The PDK used here is ASAP7 with modified .lib files: the timing, capacitance and power values were changed, while the .lef, .gds and wire RC files are unchanged. All results below are for the modified .lib, and differ from what the original PDK gives.

==> config.mk <==
export PLATFORM = asap7
export DESIGN_NAME = lsu_mem_stage
export DESIGN_NICKNAME = d
export VERILOG_FILES = /design/src/rtl/lsu_mem_stage.sv
export SDC_FILE = /design/constraint.sdc
export NUM_CORES = 1
export LEC_CHECK = 0
export BC_NLDM_LIB_FILES = /design/modified/asap7sc7p5t_AO_RVT_FF_nldm_211120.lib /design/modified/asap7sc7p5t_INVBUF_RVT_FF_nldm_220122.lib /design/modified/asap7sc7p5t_OA_RVT_FF_nldm_211120.lib /design/modified/asap7sc7p5t_SIMPLE_RVT_FF_nldm_211120.lib /design/modified/asap7sc7p5t_SEQ_RVT_FF_nldm_220123.lib
export BUFFER_PORTS_ARGS = -buffer_cell BUFx2_ASAP7_75t_R
export CORE_MARGIN = 1.2
export CORE_UTILIZATION = 53
export CORNER = BC
export CTS_BUF_LIST = BUFx8_ASAP7_75t_R BUFx16f_ASAP7_75t_R
export DETAILED_ROUTE_END_ITERATION = 12
export GPL_ROUTABILITY_DRIVEN = 1
export PLACE_DENSITY = 0.82
export RECOVER_POWER = 50
export SLEW_MARGIN = 20
export SYNTH_ARGS = -nofsm -noshare
export SYNTH_HDL_FRONTEND = slang
export SYNTH_SLANG_ARGS = --single-unit
==> constraint.sdc <==
# times in ps, capacitances in fF
create_clock -name clk -period 190 [get_ports clk]
set_input_delay 38 -clock clk [delete_from_list [all_inputs] [get_ports clk]]
set_output_delay 38 -clock clk [all_outputs]
set_load 10 [all_outputs]
==> src/rtl/lsu_mem_stage.sv <==
// rtl/lsu_mem_stage.sv - RV32I memory stage: req/ack data bus master with store lane alignment and load extension.
// Optional bus timeout abort is enabled by defining LSU_TIMEOUT_EN.
module lsu_mem_stage #(
  parameter int TIMEOUT_CYCLES = 255
) (
  input  logic        clk,
  input  logic        rst,
  input  logic [31:0] ALU_ResultM,
  input  logic [31:0] WriteDataM,
  input  logic [2:0]  funct3M,
  input  logic        MemReadM,
  input  logic        MemWriteM,
  output logic        mem_req,
  output logic        mem_we,
  output logic [31:0] mem_addr,
  output logic [31:0] mem_wdata,
  output logic [3:0]  mem_wstrb,
  input  logic [31:0] mem_rdata,
  input  logic        mem_ack,
  output logic [31:0] ReadData,
  output logic        StallM,
  output logic        MisalignM,
  output logic        BusErrM
);

  typedef enum logic [1:0] {IDLE, BUSY, DONE} state_t;

  state_t      state, state_nx;
  logic        op, is_store, sz_byte, sz_half, misaligned, issue, tmo;
  logic [1:0]  off, off_q;
  logic [2:0]  f3_q;
  logic        load_q;
  logic [31:0] wdata_fmt, rdata_fmt;
  logic [3:0]  wstrb_fmt;
  logic [7:0]  lane_b;
  logic [15:0] lane_h;

  // A store wins when both request lines are set; size decode differs between loads and stores.
  assign op       = MemReadM | MemWriteM;
  assign is_store = MemWriteM;
  assign off      = ALU_ResultM[1:0];
  assign sz_byte  = is_store ? (funct3M == 3'b000) : (funct3M[1:0] == 2'b00);
  assign sz_half  = is_store ? (funct3M == 3'b001) : (funct3M[1:0] == 2'b01);

  assign misaligned = (sz_half & off[0]) | (~sz_byte & ~sz_half & (off != 2'b00));
  assign MisalignM  = (state == IDLE) & op & misaligned;
  assign issue      = (state == IDLE) & op & ~misaligned;
  assign StallM     = issue | (state == BUSY);

  always_comb begin
    wdata_fmt = WriteDataM;
    wstrb_fmt = 4'b1111;
    if (!is_store) begin
      wdata_fmt = '0;
      wstrb_fmt = '0;
    end else if (sz_byte) begin
      wdata_fmt = {4{WriteDataM[7:0]}};
      wstrb_fmt = 4'b0001 << off;
    end else if (sz_half) begin
      wdata_fmt = {2{WriteDataM[15:0]}};
      wstrb_fmt = 4'b0011 << {off[1], 1'b0};
    end
  end

  // Lane selection uses the offset captured at issue, not the live M-stage address.
  always_comb begin
    case (off_q)
      2'd1:    lane_b = mem_rdata[15:8];
      2'd2:    lane_b = mem_rdata[23:16];
      2'd3:    lane_b = mem_rdata[31:24];
      default: lane_b = mem_rdata[7:0];
    endcase
    lane_h = off_q[1] ? mem_rdata[31:16] : mem_rdata[15:0];
    case (f3_q)
      3'b000:  rdata_fmt = {{24{lane_b[7]}}, lane_b};
      3'b100:  rdata_fmt = {24'b0, lane_b};
      3'b001:  rdata_fmt = {{16{lane_h[15]}}, lane_h};
      3'b101:  rdata_fmt = {16'b0, lane_h};
      default: rdata_fmt = mem_rdata;
    endcase
  end

`ifdef LSU_TIMEOUT_EN
  localparam int CW = $clog2(TIMEOUT_CYCLES + 1);
  logic [CW-1:0] tmo_cnt;
  logic          bus_err_q;

  // Fires on the last allowed BUSY cycle; a simultaneous ack takes priority.
  assign tmo     = (state == BUSY) & ~mem_ack & (tmo_cnt == CW'(TIMEOUT_CYCLES - 1));
  assign BusErrM = bus_err_q;

  always_ff @(posedge clk) begin
    if (rst) begin
      tmo_cnt   <= '0;
      bus_err_q <= 1'b0;
    end else begin
      bus_err_q <= tmo;
      if (issue)
        tmo_cnt <= '0;
      else if ((state == BUSY) && !mem_ack)
        tmo_cnt <= tmo_cnt + CW'(1);
    end
  end
`else
  logic unused_cfg;
  assign unused_cfg = (TIMEOUT_CYCLES == 0);
  assign tmo        = 1'b0;
  assign BusErrM    = 1'b0;
`endif

  always_comb begin
    state_nx = state;
    case (state)
      IDLE:    if (issue) state_nx = BUSY;
      BUSY:    if (mem_ack || tmo) state_nx = DONE;
      DONE:    state_nx = IDLE;
      default: state_nx = IDLE;
    endcase
  end

  always_ff @(posedge clk) begin
    if (rst) begin
      state     <= IDLE;
      mem_req   <= 1'b0;
      mem_we    <= 1'b0;
      mem_addr  <= '0;
      mem_wdata <= '0;
      mem_wstrb <= '0;
      ReadData  <= '0;
      off_q     <= '0;
      f3_q      <= '0;
      load_q    <= 1'b0;
    end else begin
      state <= state_nx;
      case (state)
        IDLE: begin
          if (MisalignM) begin
            ReadData <= '0;
          end else if (issue) begin
            mem_req   <= 1'b1;
            mem_we    <= is_store;
            mem_addr  <= {ALU_ResultM[31:2], 2'b00};
            mem_wdata <= wdata_fmt;
            mem_wstrb <= wstrb_fmt;
            off_q     <= off;
            f3_q      <= funct3M;
            load_q    <= ~is_store;
          end
        end
        BUSY: begin
          if (mem_ack) begin
            mem_req <= 1'b0;
            if (load_q) ReadData <= rdata_fmt;
          end else if (tmo) begin
            mem_req  <= 1'b0;
            ReadData <= '0;
          end
        end
        default: ;
      endcase
    end
  end

endmodule

==> asap7_excerpts/config.mk <==
# Some lines of asap7/config.mk
# The design's config.mk overrides what is set with ?=.
export DONT_USE_CELLS          = *x1p*_ASAP7* *xp*_ASAP7*
export DONT_USE_CELLS          += SDF* ICG*
export IO_PLACER_H             ?= M4
export IO_PLACER_V             ?= M5
export MIN_ROUTING_LAYER       ?= M2
export MIN_CLK_ROUTING_LAYER   ?= M4
export MAX_ROUTING_LAYER       ?= M7
==> asap7_excerpts/tech.lef <==
# Some lines of asap7/lef/asap7_tech_1x_201209.lef
LAYER M2
  TYPE ROUTING ;
  DIRECTION HORIZONTAL ;
  WIDTH 0.018 ;
  PITCH 0.045 0.036 ;
END M2
LAYER M3
  TYPE ROUTING ;
  DIRECTION VERTICAL ;
  PITCH 0.036 ;
  WIDTH 0.018 ;
END M3
LAYER M4
  TYPE ROUTING ;
  DIRECTION HORIZONTAL ;
  PITCH 0.048 ;
  WIDTH 0.024 ;
END M4
LAYER M5
  TYPE ROUTING ;
  DIRECTION VERTICAL ;
  PITCH 0.048 ;
  WIDTH 0.024 ;
END M5
LAYER M6
  TYPE ROUTING ;
  DIRECTION HORIZONTAL ;
  PITCH 0.064 ;
  WIDTH 0.032 ;
END M6
LAYER M7
  TYPE ROUTING ;
  DIRECTION VERTICAL ;
  PITCH 0.064 ;
  WIDTH 0.032 ;
  TYPE ROUTING ;
  DIRECTION VERTICAL ;
END M7
# Some lines of asap7/lef/asap7sc7p5t_28_R_1x_220121a.lef
SITE asap7sc7p5t
  CLASS CORE ;
  SIZE 0.054 BY 0.270 ;
END asap7sc7p5t
==> asap7_excerpts/setRC.tcl <==
# Some lines of asap7/setRC.tcl
# Resistance in kohm and capacitance in fF, per um of wire. Final timing uses extracted values instead.
set_layer_rc -layer M2 -resistance 4.62311E-02 -capacitance 1.84542E-01
set_layer_rc -layer M3 -resistance 3.63251E-02 -capacitance 1.53955E-01
set_layer_rc -layer M4 -resistance 2.03083E-02 -capacitance 1.89434E-01
set_layer_rc -layer M5 -resistance 1.93005E-02 -capacitance 1.71593E-01
set_layer_rc -layer M6 -resistance 1.18619E-02 -capacitance 1.76146E-01
set_layer_rc -layer M7 -resistance 1.25311E-02 -capacitance 1.47030E-01
set_wire_rc -signal -resistance 3.23151E-02 -capacitance 1.73323E-01
set_wire_rc -clock -resistance 5.13971E-02 -capacitance 1.44549E-01
==> asap7_excerpts/modified/cells.lib <==
/* modified .lib (not the original values) */
/* An excerpt, not the whole library; the values are the modified ones that the flow read. It holds,
   for a selection of cell families, the type with the most total area after synthesis (run 1). Some
   cells of the worst setup path after synthesis (run 1) are included. Delay tables are given for
   some arcs of that path, cut to the rows and columns near its slews and loads. Where several
   tables fit an arc's edges, the slowest sets its delay; tables that set no delay on this path are
   left out. The other tables are samples, cut to their first index points. Units and nominal
   conditions, the same in each file, are given once. Everything else is left out. */
/* /design/modified/asap7sc7p5t_AO_RVT_FF_nldm_211120.lib (modified) */
library (asap7sc7p5t_AO_RVT_FF_nldm_211120) {
  delay_model : table_lookup;
  capacitive_load_unit (1,ff);
  leakage_power_unit : "1pW";
  time_unit : "1ps";
  voltage_unit : "1V";
  nom_voltage : 0.77;
  lu_table_template (delay_template_7x7_x1) {
    variable_1 : input_net_transition;
    variable_2 : total_output_net_capacitance;
  }
  cell (AO21x1_ASAP7_75t_R) {
    area : 0.08748;
    pin (Y) {
      direction : output;
      function : "(A1 * A2) + (B)";
      timing () {
        related_pin : "A1";
        timing_sense : positive_unate;
        timing_type : combinational;
        cell_rise (delay_template_7x7_x1) {
          index_1 ("5, 10");
          index_2 ("1.44, 2.88, 5.76");
          values ( \
            "11.952, 15.2862, 21.5994", \
            "12.6735, 16.0033, 22.2978" \
          );
        }
      }
    }
    pin (A1) {
      direction : input;
      capacitance : 0.508407;
    }
    pin (A2) {
      direction : input;
      capacitance : 0.520022;
    }
    pin (B) {
      direction : input;
      capacitance : 0.52026;
    }
  }
  cell (AO32x1_ASAP7_75t_R) {
    area : 0.11664;
    leakage_power () {
      value : 116.711;
    }
    pin (Y) {
      direction : output;
      function : "(A1 * A2 * A3) + (B1 * B2)";
    }
    pin (A1) {
      direction : input;
      capacitance : 0.455865;
    }
    pin (A2) {
      direction : input;
      capacitance : 0.385184;
    }
    pin (A3) {
      direction : input;
      capacitance : 0.424307;
    }
    pin (B1) {
      direction : input;
      capacitance : 0.398445;
    }
    pin (B2) {
      direction : input;
      capacitance : 0.363333;
    }
  }
  cell (AOI221x1_ASAP7_75t_R) {
    area : 0.20412;
    pin (Y) {
      direction : output;
      function : "(!A1 * !B1 * !C) + (!A1 * !B2 * !C) + (!A2 * !B1 * !C) + (!A2 * !B2 * !C)";
      timing () {
        related_pin : "B2";
        timing_sense : negative_unate;
        timing_type : combinational;
        when : "(A1 * !A2 * B1 * !C)";
        cell_fall (delay_template_7x7_x1) {
          index_1 ("10, 20");
          index_2 ("2.88, 5.76");
          values ( \
            "16.39, 25.8652", \
            "17.9584, 27.4644" \
          );
        }
      }
    }
    pin (A1) {
      direction : input;
      capacitance : 0.800044;
    }
    pin (A2) {
      direction : input;
      capacitance : 0.762361;
    }
    pin (B1) {
      direction : input;
      capacitance : 0.802008;
    }
    pin (B2) {
      direction : input;
      capacitance : 0.768502;
    }
    pin (C) {
      direction : input;
      capacitance : 0.78174;
    }
  }
}
/* /design/modified/asap7sc7p5t_INVBUF_RVT_FF_nldm_220122.lib (modified) */
library (asap7sc7p5t_INVBUF_RVT_FF_nldm_211120) {
  lu_table_template (delay_template_7x7_x1) {
    variable_1 : input_net_transition;
    variable_2 : total_output_net_capacitance;
  }
  power_lut_template (power_template_7x7_x1) {
    variable_1 : input_transition_time;
    variable_2 : total_output_net_capacitance;
  }
  cell (BUFx2_ASAP7_75t_R) {
    area : 0.0729;
    leakage_power () {
      value : 126.989;
    }
    pin (Y) {
      direction : output;
      function : "A";
      timing () {
        related_pin : "A";
        timing_sense : positive_unate;
        timing_type : combinational;
        cell_rise (delay_template_7x7_x1) {
          index_1 ("5, 10, 20");
          index_2 ("5.76, 11.52, 23.04");
          values ( \
            "10.5858, 14.8538, 23.244", \
            "11.432, 15.6993, 24.0871", \
            "12.9214, 17.188, 25.5818" \
          );
        }
        cell_fall (delay_template_7x7_x1) {
          index_1 ("5, 10, 20, 40");
          index_2 ("2.88, 5.76, 11.52, 23.04");
          values ( \
            "8.58303, 10.6815, 14.4997, 21.9019", \
            "9.48481, 11.5672, 15.3842, 22.7946", \
            "11.2087, 13.2926, 17.0863, 24.4927", \
            "13.8948, 16.0498, 19.8933, 27.3092" \
          );
        }
      }
      internal_power () {
        related_pin : "A";
        rise_power (power_template_7x7_x1) {
          index_1 ("5, 10");
          index_2 ("1.44, 2.88, 5.76");
          values ( \
            "0.241078, 0.25208, 0.263757", \
            "0.233862, 0.243442, 0.254558" \
          );
        }
      }
    }
    pin (A) {
      direction : input;
      capacitance : 0.703991;
    }
  }
  cell (INVx1_ASAP7_75t_R) {
    area : 0.04374;
    leakage_power () {
      value : 35.8778;
    }
    pin (Y) {
      direction : output;
      function : "!A";
      timing () {
        related_pin : "A";
        timing_sense : negative_unate;
        timing_type : combinational;
        cell_rise (delay_template_7x7_x1) {
          index_1 ("5, 10, 20");
          index_2 ("0.72, 1.44");
          values ( \
            "2.77995, 3.83699", \
            "3.57106, 4.7371", \
            "4.69062, 6.23948" \
          );
        }
      }
    }
    pin (A) {
      direction : input;
      capacitance : 0.642693;
    }
  }
}
/* /design/modified/asap7sc7p5t_OA_RVT_FF_nldm_211120.lib (modified) */
library (asap7sc7p5t_OA_RVT_FF_nldm_211120) {
  lu_table_template (delay_template_7x7_x1) {
    variable_1 : input_net_transition;
    variable_2 : total_output_net_capacitance;
  }
  power_lut_template (power_template_7x7_x1) {
    variable_1 : input_transition_time;
    variable_2 : total_output_net_capacitance;
  }
  cell (OA211x2_ASAP7_75t_R) {
    area : 0.11664;
    leakage_power () {
      value : 183.483;
    }
    pin (Y) {
      direction : output;
      function : "(A1 * B * C) + (A2 * B * C)";
      timing () {
        related_pin : "A1";
        timing_sense : positive_unate;
        timing_type : combinational;
        cell_rise (delay_template_7x7_x1) {
          index_1 ("5, 10");
          index_2 ("1.44, 2.88");
          values ( \
            "18.5846, 21.3538", \
            "19.9476, 22.6248" \
          );
        }
      }
      internal_power () {
        related_pin : "C";
        when : "(!A1 * A2 * B)";
        rise_power (power_template_7x7_x1) {
          index_1 ("5, 10, 20");
          index_2 ("1.44, 2.88");
          values ( \
            "0.239452, 0.245712", \
            "0.237232, 0.24328", \
            "0.234476, 0.239585" \
          );
        }
      }
    }
    pin (A1) {
      direction : input;
      capacitance : 0.465403;
    }
    pin (A2) {
      direction : input;
      capacitance : 0.49056;
    }
    pin (B) {
      direction : input;
      capacitance : 0.375835;
    }
    pin (C) {
      direction : input;
      capacitance : 0.384644;
    }
  }
}
/* /design/modified/asap7sc7p5t_SIMPLE_RVT_FF_nldm_211120.lib (modified) */
library (asap7sc7p5t_SIMPLE_RVT_FF_nldm_250407) {
  lu_table_template (delay_template_7x7) {
    variable_1 : input_net_transition;
    variable_2 : total_output_net_capacitance;
  }
  cell (AND2x2_ASAP7_75t_R) {
    area : 0.08748;
    cell_leakage_power : 84.0783;
    leakage_power () {
      value : 84.0783;
    }
    pin (Y) {
      direction : output;
      function : "(A * B)";
      timing () {
        related_pin : "A";
        timing_sense : positive_unate;
        timing_type : combinational;
        cell_rise (delay_template_7x7) {
          index_1 ("5, 10");
          index_2 ("1.44, 2.88, 5.76");
          values ( \
            "7.6231, 8.9284, 11.1801", \
            "8.13192, 9.43597, 11.6847" \
          );
        }
      }
    }
    pin (A) {
      direction : input;
      capacitance : 0.537251;
    }
    pin (B) {
      direction : input;
      capacitance : 0.54816;
    }
  }
  cell (NAND2x1_ASAP7_75t_R) {
    area : 0.08748;
    cell_leakage_power : 80.3251;
    leakage_power () {
      value : 80.3251;
    }
    pin (Y) {
      direction : output;
      function : "(!A) + (!B)";
      timing () {
        related_pin : "A";
        timing_sense : negative_unate;
        timing_type : combinational;
        cell_rise (delay_template_7x7) {
          index_1 ("5, 10, 20");
          index_2 ("0.72, 1.44, 2.88");
          values ( \
            "5.19581, 6.53732, 9.14503", \
            "6.29397, 7.64349, 10.269", \
            "8.23718, 9.8429, 12.5719" \
          );
        }
      }
    }
    pin (A) {
      direction : input;
      capacitance : 1.08977;
    }
    pin (B) {
      direction : input;
      capacitance : 1.09136;
    }
  }
  cell (NOR2x1_ASAP7_75t_R) {
    area : 0.08748;
    cell_leakage_power : 58.2586;
    leakage_power () {
      value : 58.2586;
    }
    pin (Y) {
      direction : output;
      function : "(!A * !B)";
      timing () {
        related_pin : "A";
        timing_sense : negative_unate;
        timing_type : combinational;
        cell_rise (delay_template_7x7) {
          index_1 ("5, 10, 20");
          index_2 ("0.72, 1.44, 2.88");
          values ( \
            "4.39324, 5.61638, 8.0087", \
            "5.18236, 6.44454, 8.84883", \
            "6.199, 7.70387, 10.3754" \
          );
        }
      }
    }
    pin (A) {
      direction : input;
      capacitance : 1.13302;
    }
    pin (B) {
      direction : input;
      capacitance : 1.14836;
    }
  }
  cell (OR2x2_ASAP7_75t_R) {
    area : 0.08748;
    cell_leakage_power : 210.394;
    leakage_power () {
      value : 210.394;
    }
    pin (Y) {
      direction : output;
      function : "(A) + (B)";
      timing () {
        related_pin : "A";
        timing_sense : positive_unate;
        timing_type : combinational;
        cell_rise (delay_template_7x7) {
          index_1 ("5, 10");
          index_2 ("1.44, 2.88, 5.76");
          values ( \
            "8.42738, 9.81701, 12.2667", \
            "9.3482, 10.7342, 13.1885" \
          );
        }
      }
    }
    pin (A) {
      direction : input;
      capacitance : 0.694684;
    }
    pin (B) {
      direction : input;
      capacitance : 0.692171;
    }
  }
  cell (TIELOx1_ASAP7_75t_R) {
    area : 0.04374;
    cell_leakage_power : 2.35452;
    leakage_power () {
      value : 2.35452;
    }
    pin (L) {
      direction : output;
      function : "0";
    }
  }
  cell (XNOR2x2_ASAP7_75t_R) {
    area : 0.16038;
    cell_leakage_power : 301.012;
    leakage_power () {
      value : 301.012;
    }
    pin (Y) {
      direction : output;
      function : "(A * B) + (!A * !B)";
      timing () {
        related_pin : "A";
        timing_sense : non_unate;
        timing_type : combinational;
        cell_rise (delay_template_7x7) {
          index_1 ("5, 10, 20");
          index_2 ("1.44, 2.88, 5.76");
          values ( \
            "14.3074, 15.8719, 18.6807", \
            "15.1046, 16.6728, 19.4788", \
            "16.4999, 18.0661, 20.8794" \
          );
        }
      }
    }
    pin (A) {
      direction : input;
      capacitance : 1.158;
    }
    pin (B) {
      direction : input;
      capacitance : 1.08534;
    }
  }
}
/* /design/modified/asap7sc7p5t_SEQ_RVT_FF_nldm_220123.lib (modified) */
library (asap7sc7p5t_SEQ_RVT_FF_nldm_220123) {
  lu_table_template (delay_template_7x7) {
    variable_1 : input_net_transition;
    variable_2 : total_output_net_capacitance;
  }
  power_lut_template (passive_power_template_7x1) {
    variable_1 : input_transition_time;
  }
  cell (DFFHQNx1_ASAP7_75t_R) {
    area : 0.2916;
    leakage_power () {
      value : 204.949;
    }
    pin (QN) {
      direction : output;
      function : "IQN";
      timing () {
        related_pin : "CLK";
        timing_sense : non_unate;
        timing_type : rising_edge;
        cell_rise (delay_template_7x7) {
          index_1 ("5, 10");
          index_2 ("0.72, 1.44, 2.88");
          values ( \
            "20.928, 22.9934, 26.3704", \
            "21.9032, 23.944, 27.3248" \
          );
        }
      }
    }
    pin (CLK) {
      direction : input;
      capacitance : 0.469809;
      internal_power () {
        when : "(!D * !QN)";
        fall_power (passive_power_template_7x1) {
          index_1 ("5, 10, 20");
          values ( \
            "0.576651, 0.571996, 0.567854" \
          );
        }
      }
    }
    pin (D) {
      direction : input;
      capacitance : 0.559215;
    }
    ff (IQN,IQNN) {
      clocked_on : "CLK";
      next_state : "!D";
    }
  }
}
(results with the modified .lib)
==> Use of the excerpt's cells after synthesis (run 1) <==
{ "synth_cell_usage": {"columns": ["cell", "n", "total_area_um2"], "rows": [
  ["DFFHQNx1", 108, 31.493],
  ["BUFx2", 108, 7.873],
  ["OA211x2", 55, 6.415],
  ["AND2x2", 69, 6.036],
  ["INVx1", 130, 5.686],
  ["OR2x2", 36, 3.149],
  ["AO32x1", 24, 2.799],
  ["NAND2x1", 29, 2.537],
  ["AO21x1", 21, 1.837],
  ["NOR2x1", 5, 0.437],
  ["XNOR2x2", 2, 0.321],
  ["AOI221x1", 1, 0.204],
  ["TIELOx1", 1, 0.044],
  ["types not in the excerpt (19)", 132, 16.446],
  ["all cells", 721, 85.278]
]} }

==> Worst setup path after synthesis (run 1), arc by arc <==
No wires, ideal clock.
{ "synth_launch": {"path_type": "input port to output port", "port_arrival_ps": 38.0} }
{ "synth_path_arcs": {"columns": ["cell", "pins", "edge_in_out", "input_slew_ps", "fanout", "load_fF", "arc_delay_ps", "t_out_ps"], "rows": [
  ["AO21x1", "A1 -> Y", "rise -> rise", 0.0, 3, 1.66, 11.7, 49.7],
  ["BUFx2", "A -> Y", "rise -> rise", 10.6, 10, 8.39, 13.5, 63.2],
  ["AOI221x1", "B2 -> Y", "rise -> fall", 15.2, 5, 3.52, 19.3, 82.5],
  ["BUFx2", "A -> Y", "fall -> fall", 34.9, 10, 5.12, 14.9, 97.4],
  ["BUFx2", "A -> Y", "fall -> fall", 9.1, 10, 10.85, 14.8, 112.2],
  ["AO21x1", "B -> Y", "fall -> fall", 16.2, 1, 10.00, 33.0, 145.1]
]} }
{ "synth_capture": {"arrival_time_ps": 145.1, "required_time_ps": 152.0, "setup_slack_ps": 6.9} }

(results with the modified .lib)
==> summary.txt, run 1 <==
Status
  – Status: finished, final reports clean

Placed design
  – I/O Buffers: 205
  – HPWL Detailed: 1460 um
  – GP Congestion: 0.560

Floorplan
  – I/O Pins: 209
  – CORE AREA: 157 um2
  – Initial Utilization: 0.543
  – Die Y: 15.1 um
  – Chip width: 15.1 um
  – # rows: 46
  – Die area: 228 um2

Clock tree
  – TritonCTS buffer count: 9
  – Root Driver: BUFx8
  – Clock Tree Buf Depth: 2
  – TritonCTS clock tree: done
  – Buffer count from post-CTS setup fixing: 0
  – Worst skew pair latency: 25 ps
  – # clock sinks: 108
  – Post-CTS Resized: 0
  – CTS Hold Buffers Added: 0
  – Clock transition at the registers of the reported paths: 12 ps
  – Htree depth: 3

Route
  – Via density: 6.86
  – DR iter-0 viols: 156
  – Pre-antenna DRT Iters: 4
  – Drt wl/cell: 2.07 um
  – Vias: 6,390
  – Final wirelength: 1930 um
  – Post-route ant nets: 0
  – DRC Markers: 0

GRT
  – Vias in the first global route: 5,980
  – GRT Util Overall: 0.101
  – Largest net degree at the start of global routing: 77
  – Gr ovfl total: 0
  – First-pass GRT wire length: 2960 um

Critical path
  – Critical R2R Capture: mem_wdata[21]$_SDFFE_PP0P_
  – Reg-to-Reg Start: state[1]$_SDFFE_PP0P_
  – Worst setup SP type: flip-flop
  – Critical path peak fanout: 76
  – CP Capture Type: flip-flop
  – Worst reg2reg path depth: 6
  – Worst Path Arrival: 188 ps
  – R2R Setup Slk: 21 ps
  – Worst path required time: 209 ps
  – Critical path class: reg -> reg

Hold path
  – Hold_sp: rst
  – Hold Path Depth: 2
  – WHS Endpoint: mem_we$_SDFFE_PP0P_
  – HP Class: in -> reg

Power
  – P_leak: 87.9 nW
  – P per Cell Area: 20,500 mW/mm2
  – P_int: 0.00127 W
  – VDD IR max: 5760 uV
  – Clock power share: 0.279
  – Combinational Power Share: 0.338
  – Sw frac: 0.369
  – Sequential share of power: 0.384
  – Switching pwr: 0.000740 W
  – Total power: 0.00201 W

Timing
  – RSZ-0062 raised after global routing: false
  – # setup viols final: 0
  – Setup TNS: 0 ps
  – Tmin final: 169 ps
  – Fin crit share: 0.890
  – Max-slew violations: 0
  – Max_slew headroom: 0.563
  – Final hold vios: 0
  – Max Freq: 5910 MHz
  – Worst Skew: 3.10 ps
  – Worst Max-Slew Pin Slew: 140 ps

Cells and area
  – Layout cell share with drive strength beyond 1: 0.496
  – Commonest non-fill, non-tap cell in the layout: BUFx2
  – Most frequent cells in the layout: 205 x BUFx2, 131 x INVx1, 108 x DFFHQNx1
  – N_diodes: 0
  – Final Net Count: 938
  – Area grow syn2layout: 14.8%

Run
  – Max-cap violations: 0

Logic synthesis
  – Distinct cells, synth: 32
  – FF+latch count, synth: 108
  – Post-synthesis sequential area ratio: 0.369
  – Mapped Avg Cell Area: 0.118 um2
  – Yosys warning count: 1
  – Post-synth top flop: DFFHQNx1
  – Asr flop ratio synth: 0
  – Post-Syn Instances: 721
  – Mapped cell area: 85.3 um2
## per-stage QoR
step	util	instance area, um2	std cells	hold WS [ps]	setup WS (ps)
final	0.624	97.9	931	23.0	20.9
after global routing	0.624	97.9	931	23.5	19.7
after CTS	0.624	97.9	931	23.3	21.9
after detailed placement	0.607	95.3	915	23.0	34.0
after global placement	0.607	95.3	915	22.9	35.3
after floorplan	-	85.4	723	22.1	6.87
## state kept, by name, summed over array words and instances (netlist names)
| name | cells |
|---|---|
| ReadData | 32 |
| f3_q | 3 |
| load_q | 1 |
| mem_addr | 30 |
| mem_req | 1 |
| mem_wdata | 32 |
| mem_we | 1 |
| mem_wstrb | 4 |
| off_q | 2 |
| state | 2 |
## synth_stat cells, types with 8 or more instances
cell        n  share of area
INVx1     130          0.067
AO21x1     21          0.022
OR2x2      36          0.037
OA21x2     14          0.017
AOI21x1    17          0.023
DFFHQNx1  108           0.37
BUFx2     108          0.092
AO32x1     24          0.033
AND2x2     69          0.071
OAI22x1    42          0.072
NAND2x1    29          0.030
AO22x1      8          0.012
OA211x2    55          0.075
OR3x1      22          0.023
## worst max-delay path by stage
stage / startpoint / endpoint / slack (ps)
3_5_place_dp: MemWriteM / mem_addr[7]$_SDFFE_PP0P_ / 34
4_1_cts: state[1]$_SDFFE_PP0P_ / StallM / 22
5_1_grt: state[1]$_SDFFE_PP0P_ / StallM / 20
2_1_floorplan: funct3M[2] / StallM / 7
6_report: state[1]$_SDFFE_PP0P_ / mem_wdata[21]$_SDFFE_PP0P_ / 21
3_3_place_gp: MemWriteM / StallM / 35
## cell type report
cell class,count,area [um2]
repair buffers,214,15.9
multi-input cells,367,39.3
tie cells,3,0.131
well taps,92,2.68
clock buffers,9,1.57
clock inverters,7,1.02
flip-flops and latches,108,31.5
fillers,848,59.0
inverters,131,5.77
## power by group through the flow
| stage | combinational, W | sequential, W | clock (W) |
|---|---|---|---|
| after floorplan | 0.000587 | 0.000779 | 0 |
| after global placement | 0.000674 | 0.000786 | 0 |
| after detailed placement | 0.000677 | 0.000786 | 0 |
| after CTS | 0.000678 | 0.000772 | 0.000563 |
| after global routing | 0.000702 | 0.000772 | 0.000586 |
| final | 0.000678 | 0.000770 | 0.000559 |
## cell families after synthesis
family          synth area share
buf+inv                    0.169
simple gates               0.179
flops                      0.369
compound gates             0.276
xor+xnor                 0.00564
other cells             0.000513
## worst max-delay path, cell delays in order, from the launching register on
cell and delay (ps):
DFFHQNx1 27, OA211x2 30, INVx1 5, AOI221x1 13, BUFx6f 13, OAI22x1 23
AND2x2 10
## metal layers
layer / track usage / wire (um) / vias up
M2: 0.229 / 702 / 3209
M6: 0 / 0 / 0
M5: 0.0488 / 137 / 0
M4: 0.0373 / 237 / 135
M3: 0.183 / 849 / 491
M7: 0 / 0 / -
M1: - / - / 2555
Note: power is estimated with default switching activity, not from simulation.
==> inputs of run 2 (changes only) <==
Settings changed: MAX_ROUTING_LAYER set to M5, RECOVER_POWER 50 to not set.
(results with the modified .lib)
==> run 2 against run 1 <==
Net effect:
- power is 0.38% higher
- hold slack better by 0.15 ps
- setup slack gained 1.1 ps
- critical path depth decreased by 1
- critical endpoint is now StallM
- largest cell class unchanged
- first-iteration DRC count increased by 54%
- sequential power about the same
==> summary.txt, run 2 (synthesis gave the netlist of run 1 again) <==
Power
  – P_leak: 88.0 nW
  – VDD IR max: 5760 uV
  – P per Cell Area: 20,700 mW/mm2

Timing
  – Setup TNS: 0 ps
  – Fin crit share: 0.884
  – Max_slew headroom: 0.786
  – Final hold vios: 0
  – Hold slack: 23.1 ps
  – Max-slew violations: 0
  – Tmin final: 168 ps
  – RSZ-0062 raised after global routing: false
  – Max Freq: 5950 MHz
  – Worst Max-Slew Pin Slew: 68.4 ps
  – Setup ws final: 22.0 ps
  – Worst Skew: 2.26 ps
  – # setup viols final: 0

Status
  – Status: finished, final reports clean

Critical path
  – Critical path class: reg -> out
  – Worst reg2reg path depth: 4
  – Worst setup SP type: flip-flop
  – Critical path peak fanout: 4
  – Reg-to-Reg Start: off_q[1]$_SDFFE_PP0P_
  – CP Capture Point: StallM
  – CP Capture Type: output pin
  – R2R Setup Slk: 32 ps
  – Worst path required time: 152 ps
  – Critical R2R Capture: ReadData[9]$_SDFFE_PP0P_
  – Worst Path Arrival: 130 ps
  – CP startpoint: state[1]$_SDFFE_PP0P_

GRT
  – GRT Util Overall: 0.132
  – Vias in the first global route: 5,902
  – Gr ovfl total: 0
  – Largest net degree at the start of global routing: 77
  – First-pass GRT wire length: 2960 um

Cells and area
  – Area grow syn2layout: 14.4%
  – N_diodes: 0
  – Commonest non-fill, non-tap cell in the layout: BUFx2
  – Layout cell share with drive strength beyond 1: 0.496
  – Biggest regs: ReadData: 32 flops, mem_wdata: 32 flops, mem_addr: 30 flops
  – Final Net Count: 938
  – Most frequent cells in the layout: 205 x BUFx2, 131 x INVx1, 108 x DFFHQNx1

Clock tree
  – TritonCTS clock tree: done
  – Clock Tree Buf Depth: 2
  – Root Driver: BUFx8
  – Htree depth: 3
  – CTS Hold Buffers Added: 0
  – Post-CTS Resized: 0
  – TritonCTS buffer count: 9
  – # clock sinks: 108
  – Clock transition at the registers of the reported paths: 9 ps
  – Worst skew pair latency: 24 ps
  – Buffer count from post-CTS setup fixing: 0

Floorplan
  – Chip width: 15.1 um
  – Die area: 228 um2
  – Initial Utilization: 0.543
  – I/O Pins: 209
  – Die Y: 15.1 um
  – # rows: 46
  – CORE AREA: 157 um2

Route
  – Vias: 6,416
  – Pre-antenna DRT Iters: 4
  – DRC Markers: 0
  – DR iter-0 viols: 241
  – Post-route ant nets: 0
  – Final wirelength: 1940 um
  – Drt wl/cell: 2.08 um
  – Via density: 6.89

Hold path
  – HP Class: reg -> reg

Run
  – Max-cap violations: 0

Placed design
  – GP Congestion: 0.590
  – HPWL Detailed: 1460 um
  – Place WS: 34.6 ps
  – I/O Buffers: 205
==> run 2: worst max-delay path, cell delays in order (launching register included) <==
cell and delay, ps:
DFFHQNx1 27, OA211x2 30, INVx1 5, AOI221x1 12
AO21x1 17, BUFx2 13
==> run 2: cell type report <==
type / count / area (um2)
tie cells: 3 / 0.131
inverters: 131 / 5.77
multi-input cells: 367 / 39.3
clock inverters: 6 / 0.481
well taps: 92 / 2.68
flip-flops and latches: 108 / 31.5
clock buffers: 10 / 1.75
repair buffers: 214 / 15.9
fillers: 863 / 59.4
==> run 2: through the flow <==
step,cell area [um2],cells,utilization,total power [W]
detailed placement,95.3,915,0.607,0.00146
floorplan,85.4,723,-,0.00137
global route,97.5,931,0.621,0.00207
CTS,97.5,931,0.621,0.00202
finish,97.5,931,0.621,0.00201
global placement,95.3,915,0.607,0.00146
==> run 2: power by group <==
group / leakage, nW / internal (W) / switching (W)
Combinational: 61.4 / 0.000275 / 0.000401
Clock: 2.60 / 0.000272 / 0.000295
Sequential: 24.0 / 0.000740 / 0.0000306
Total: 88.0 / 0.00129 / 0.000727
==> run 2: how the worst min path moves through the flow <==
stage,startpoint,end,slack (ps),cells past startpoint
6_report,ReadData[12]$_SDFFE_PP0P_,ReadData[12]$_SDFFE_PP0P_,23,1
5_1_grt,ReadData[9]$_SDFFE_PP0P_,ReadData[9]$_SDFFE_PP0P_,24,1
4_1_cts,ReadData[12]$_SDFFE_PP0P_,ReadData[12]$_SDFFE_PP0P_,23,1
3_5_place_dp,ReadData[12]$_SDFFE_PP0P_,ReadData[12]$_SDFFE_PP0P_,23,1
3_3_place_gp,ReadData[13]$_SDFFE_PP0P_,ReadData[13]$_SDFFE_PP0P_,23,1
2_1_floorplan,ReadData[10]$_SDFFE_PP0P_,ReadData[10]$_SDFFE_PP0P_,22,1
==> run 2: per-layer routing <==
layer / routed length, um / vias to the layer above / track usage
M1: - / 2555 / -
M2: 746 / 3257 / 0.236
M3: 839 / 468 / 0.179
M4: 201 / 136 / 0.0303
M5: 148 / 0 / 0.0549
M6: 0 / 0 / -
M7: 0 / - / -
==> inputs of run 3 (changes only) <==
Settings changed: CELL_PAD_IN_SITES_DETAIL_PLACEMENT set to 2, CELL_PAD_IN_SITES_GLOBAL_PLACEMENT set to 2, CORE_UTILIZATION 53 to 32, CTS_CLUSTER_SIZE set to 14, PLACE_DENSITY 0.82 to 0.81.
(results with the modified .lib)
==> run 3 against run 2 <==
Net effect:
- combinational power grew 2%
- setup slack lost 11 ps
- clock skew grew 0.12 ps
- non-clock buffer count grew 3
- via count grew 2.3%
- sequential share of layout area shrank 0.45 points
- power grew 2.5%
- flip-flop and latch count is the same
- register-to-register slack lost 21 ps
- final cell count grew 3.1%
- largest power group unchanged
==> summary.txt, run 3 (synthesis gave the netlist of run 1 again) <==
Placed design
  – I/O Buffers: 205
  – HPWL Detailed: 1770 um
  – Placed instance area: 96.3 um2
  – GP Congestion: 0.579

Critical path
  – Worst reg2reg path depth: 5
  – Worst path required time: 210 ps
  – CP startpoint: state[1]$_SDFFE_PP0P_
  – R2R Setup Slk: 11 ps
  – Worst Path Arrival: 199 ps
  – Critical path class: reg -> reg
  – Critical R2R Capture: mem_addr[22]$_SDFFE_PP0P_
  – Critical path peak fanout: 76
  – Worst setup SP type: flip-flop
  – CP Capture Type: flip-flop
  – Reg-to-Reg Start: state[1]$_SDFFE_PP0P_
  – CP Capture Point: mem_addr[22]$_SDFFE_PP0P_

Floorplan
  – CORE AREA: 259 um2
  – Initial Utilization: 0.329
  – I/O Pins: 209
  – # rows: 59
  – Chip width: 18.7 um
  – Die Y: 18.7 um
  – Die area: 351 um2

Clock tree
  – Clock transition at the registers of the reported paths: 9 ps
  – Worst skew pair latency: 25 ps
  – Clock Tree Buf Depth: 2
  – TritonCTS clock tree: done
  – Root Driver: BUFx8
  – TritonCTS buffer count: 9
  – Buffer count from post-CTS setup fixing: 0
  – Htree depth: 3
  – CTS Hold Buffers Added: 0
  – Post-CTS Resized: 0
  – # clock sinks: 108

Timing
  – RSZ-0062 raised after global routing: false
  – Final hold vios: 0
  – Tmin final: 179 ps
  – Max_slew headroom: 0.565
  – Worst Max-Slew Pin Slew: 139 ps
  – Max-slew violations: 0
  – Setup TNS: 0 ps
  – Hold slack: 22.9 ps
  – # setup viols final: 0
  – Max Freq: 5590 MHz
  – Fin crit share: 0.941
  – Worst Skew: 2.38 ps

Cells and area
  – Post-route cell area: 98.9 um2
  – Commonest non-fill, non-tap cell in the layout: BUFx2
  – Biggest regs: ReadData: 32 flops, mem_wdata: 32 flops, mem_addr: 30 flops
  – N_diodes: 0
  – Final Net Count: 941
  – Most frequent cells in the layout: 205 x BUFx2, 130 x INVx1, 108 x DFFHQNx1
  – Multi-input combinational cell area: 39.3 um2
  – Fill cells: 1,637
  – Area grow syn2layout: 16.0%
  – Sequential Area: 31.5 um2
  – Layout cell share with drive strength beyond 1: 0.499

GRT
  – First-pass GRT wire length: 3500 um
  – Vias in the first global route: 6,500
  – GRT Util Overall: 0.104
  – Gr ovfl total: 0
  – Largest net degree at the start of global routing: 77

Status
  – Status: finished, final reports clean

Route
  – DRC Markers: 0
  – Via density: 6.84
  – Post-route ant nets: 0
  – Vias: 6,562
  – DR iter-0 viols: 133
  – Pre-antenna DRT Iters: 4
  – Drt wl/cell: 2.43 um
  – Final wirelength: 2330 um

Power
  – P_leak: 88.6 nW
  – P per Cell Area: 20,900 mW/mm2
  – VDD IR max: 5590 uV

Hold path
  – HP Class: reg -> reg

Run
  – Max-cap violations: 0
## run 3: changes by cell type in the layout (fill, tap and decap cells not counted), sizes merged
cell,before,now
BUF,224,227
CKINVDC,0,1
INV,137,136
## run 3: final cells by class
cell class | count | share of cell area
clock buffer | 10 | 0.0192
clock inverter | 6 | 0.00708
inverter | 131 | 0.0584
multi-input combinational | 367 | 0.397
sequential | 108 | 0.318
tap | 118 | 0.0348
tie | 3 | 0.00133
timing repair buffer | 217 | 0.163
## run 3: per-stage QoR
step | setup slack (ps) | utilization | instances | total power, W
CTS | 22.7 | 0.382 | 960 | 0.00208
floorplan | 6.87 | - | 723 | 0.00137
global route | 13.7 | 0.382 | 960 | 0.00213
detailed placement | 32.6 | 0.372 | 944 | 0.00148
global placement | 33.5 | 0.372 | 944 | 0.00147
finish | 11.1 | 0.382 | 960 | 0.00207
## run 3: worst min path at each step
stage                               from                         to  slack [ps]  cells past startpoint
4_1_cts        ReadData[11]$_SDFFE_PP0P_  ReadData[11]$_SDFFE_PP0P_          23                      1
3_5_place_dp   ReadData[11]$_SDFFE_PP0P_  ReadData[11]$_SDFFE_PP0P_          23                      1
5_1_grt        ReadData[11]$_SDFFE_PP0P_  ReadData[11]$_SDFFE_PP0P_          24                      1
2_1_floorplan  ReadData[10]$_SDFFE_PP0P_  ReadData[10]$_SDFFE_PP0P_          22                      1
3_3_place_gp   ReadData[10]$_SDFFE_PP0P_  ReadData[10]$_SDFFE_PP0P_          23                      1
6_report       ReadData[11]$_SDFFE_PP0P_  ReadData[11]$_SDFFE_PP0P_          23                      1
## run 3: per-layer routing
metal | global-route usage | vias to the layer above | part of all wire | routed length [um]
M4 | 0.0342 | 131 | 0.10 | 232
M2 | 0.181 | 3521 | 0.41 | 954
M7 | - | - | 0 | 0
M3 | 0.147 | 349 | 0.43 | 1010
M5 | 0.0309 | 0 | 0.057 | 132
M6 | - | 0 | 0 | 0
M1 | - | 2561 | - | -
## run 3: critical path, stage by stage (launching register included)
cell and delay [ps]:
DFFHQNx1 26, OA211x2 29, INVx1 5, AOI221x1 12, BUFx6f 14, OA211x2 46
## run 3: power breakdown
part	switching, W	internal (W)	total, W
combinational	0.000409	0.000278	0.000687
sequential	0.0000301	0.000739	0.000769
clock	0.000311	0.000298	0.000609
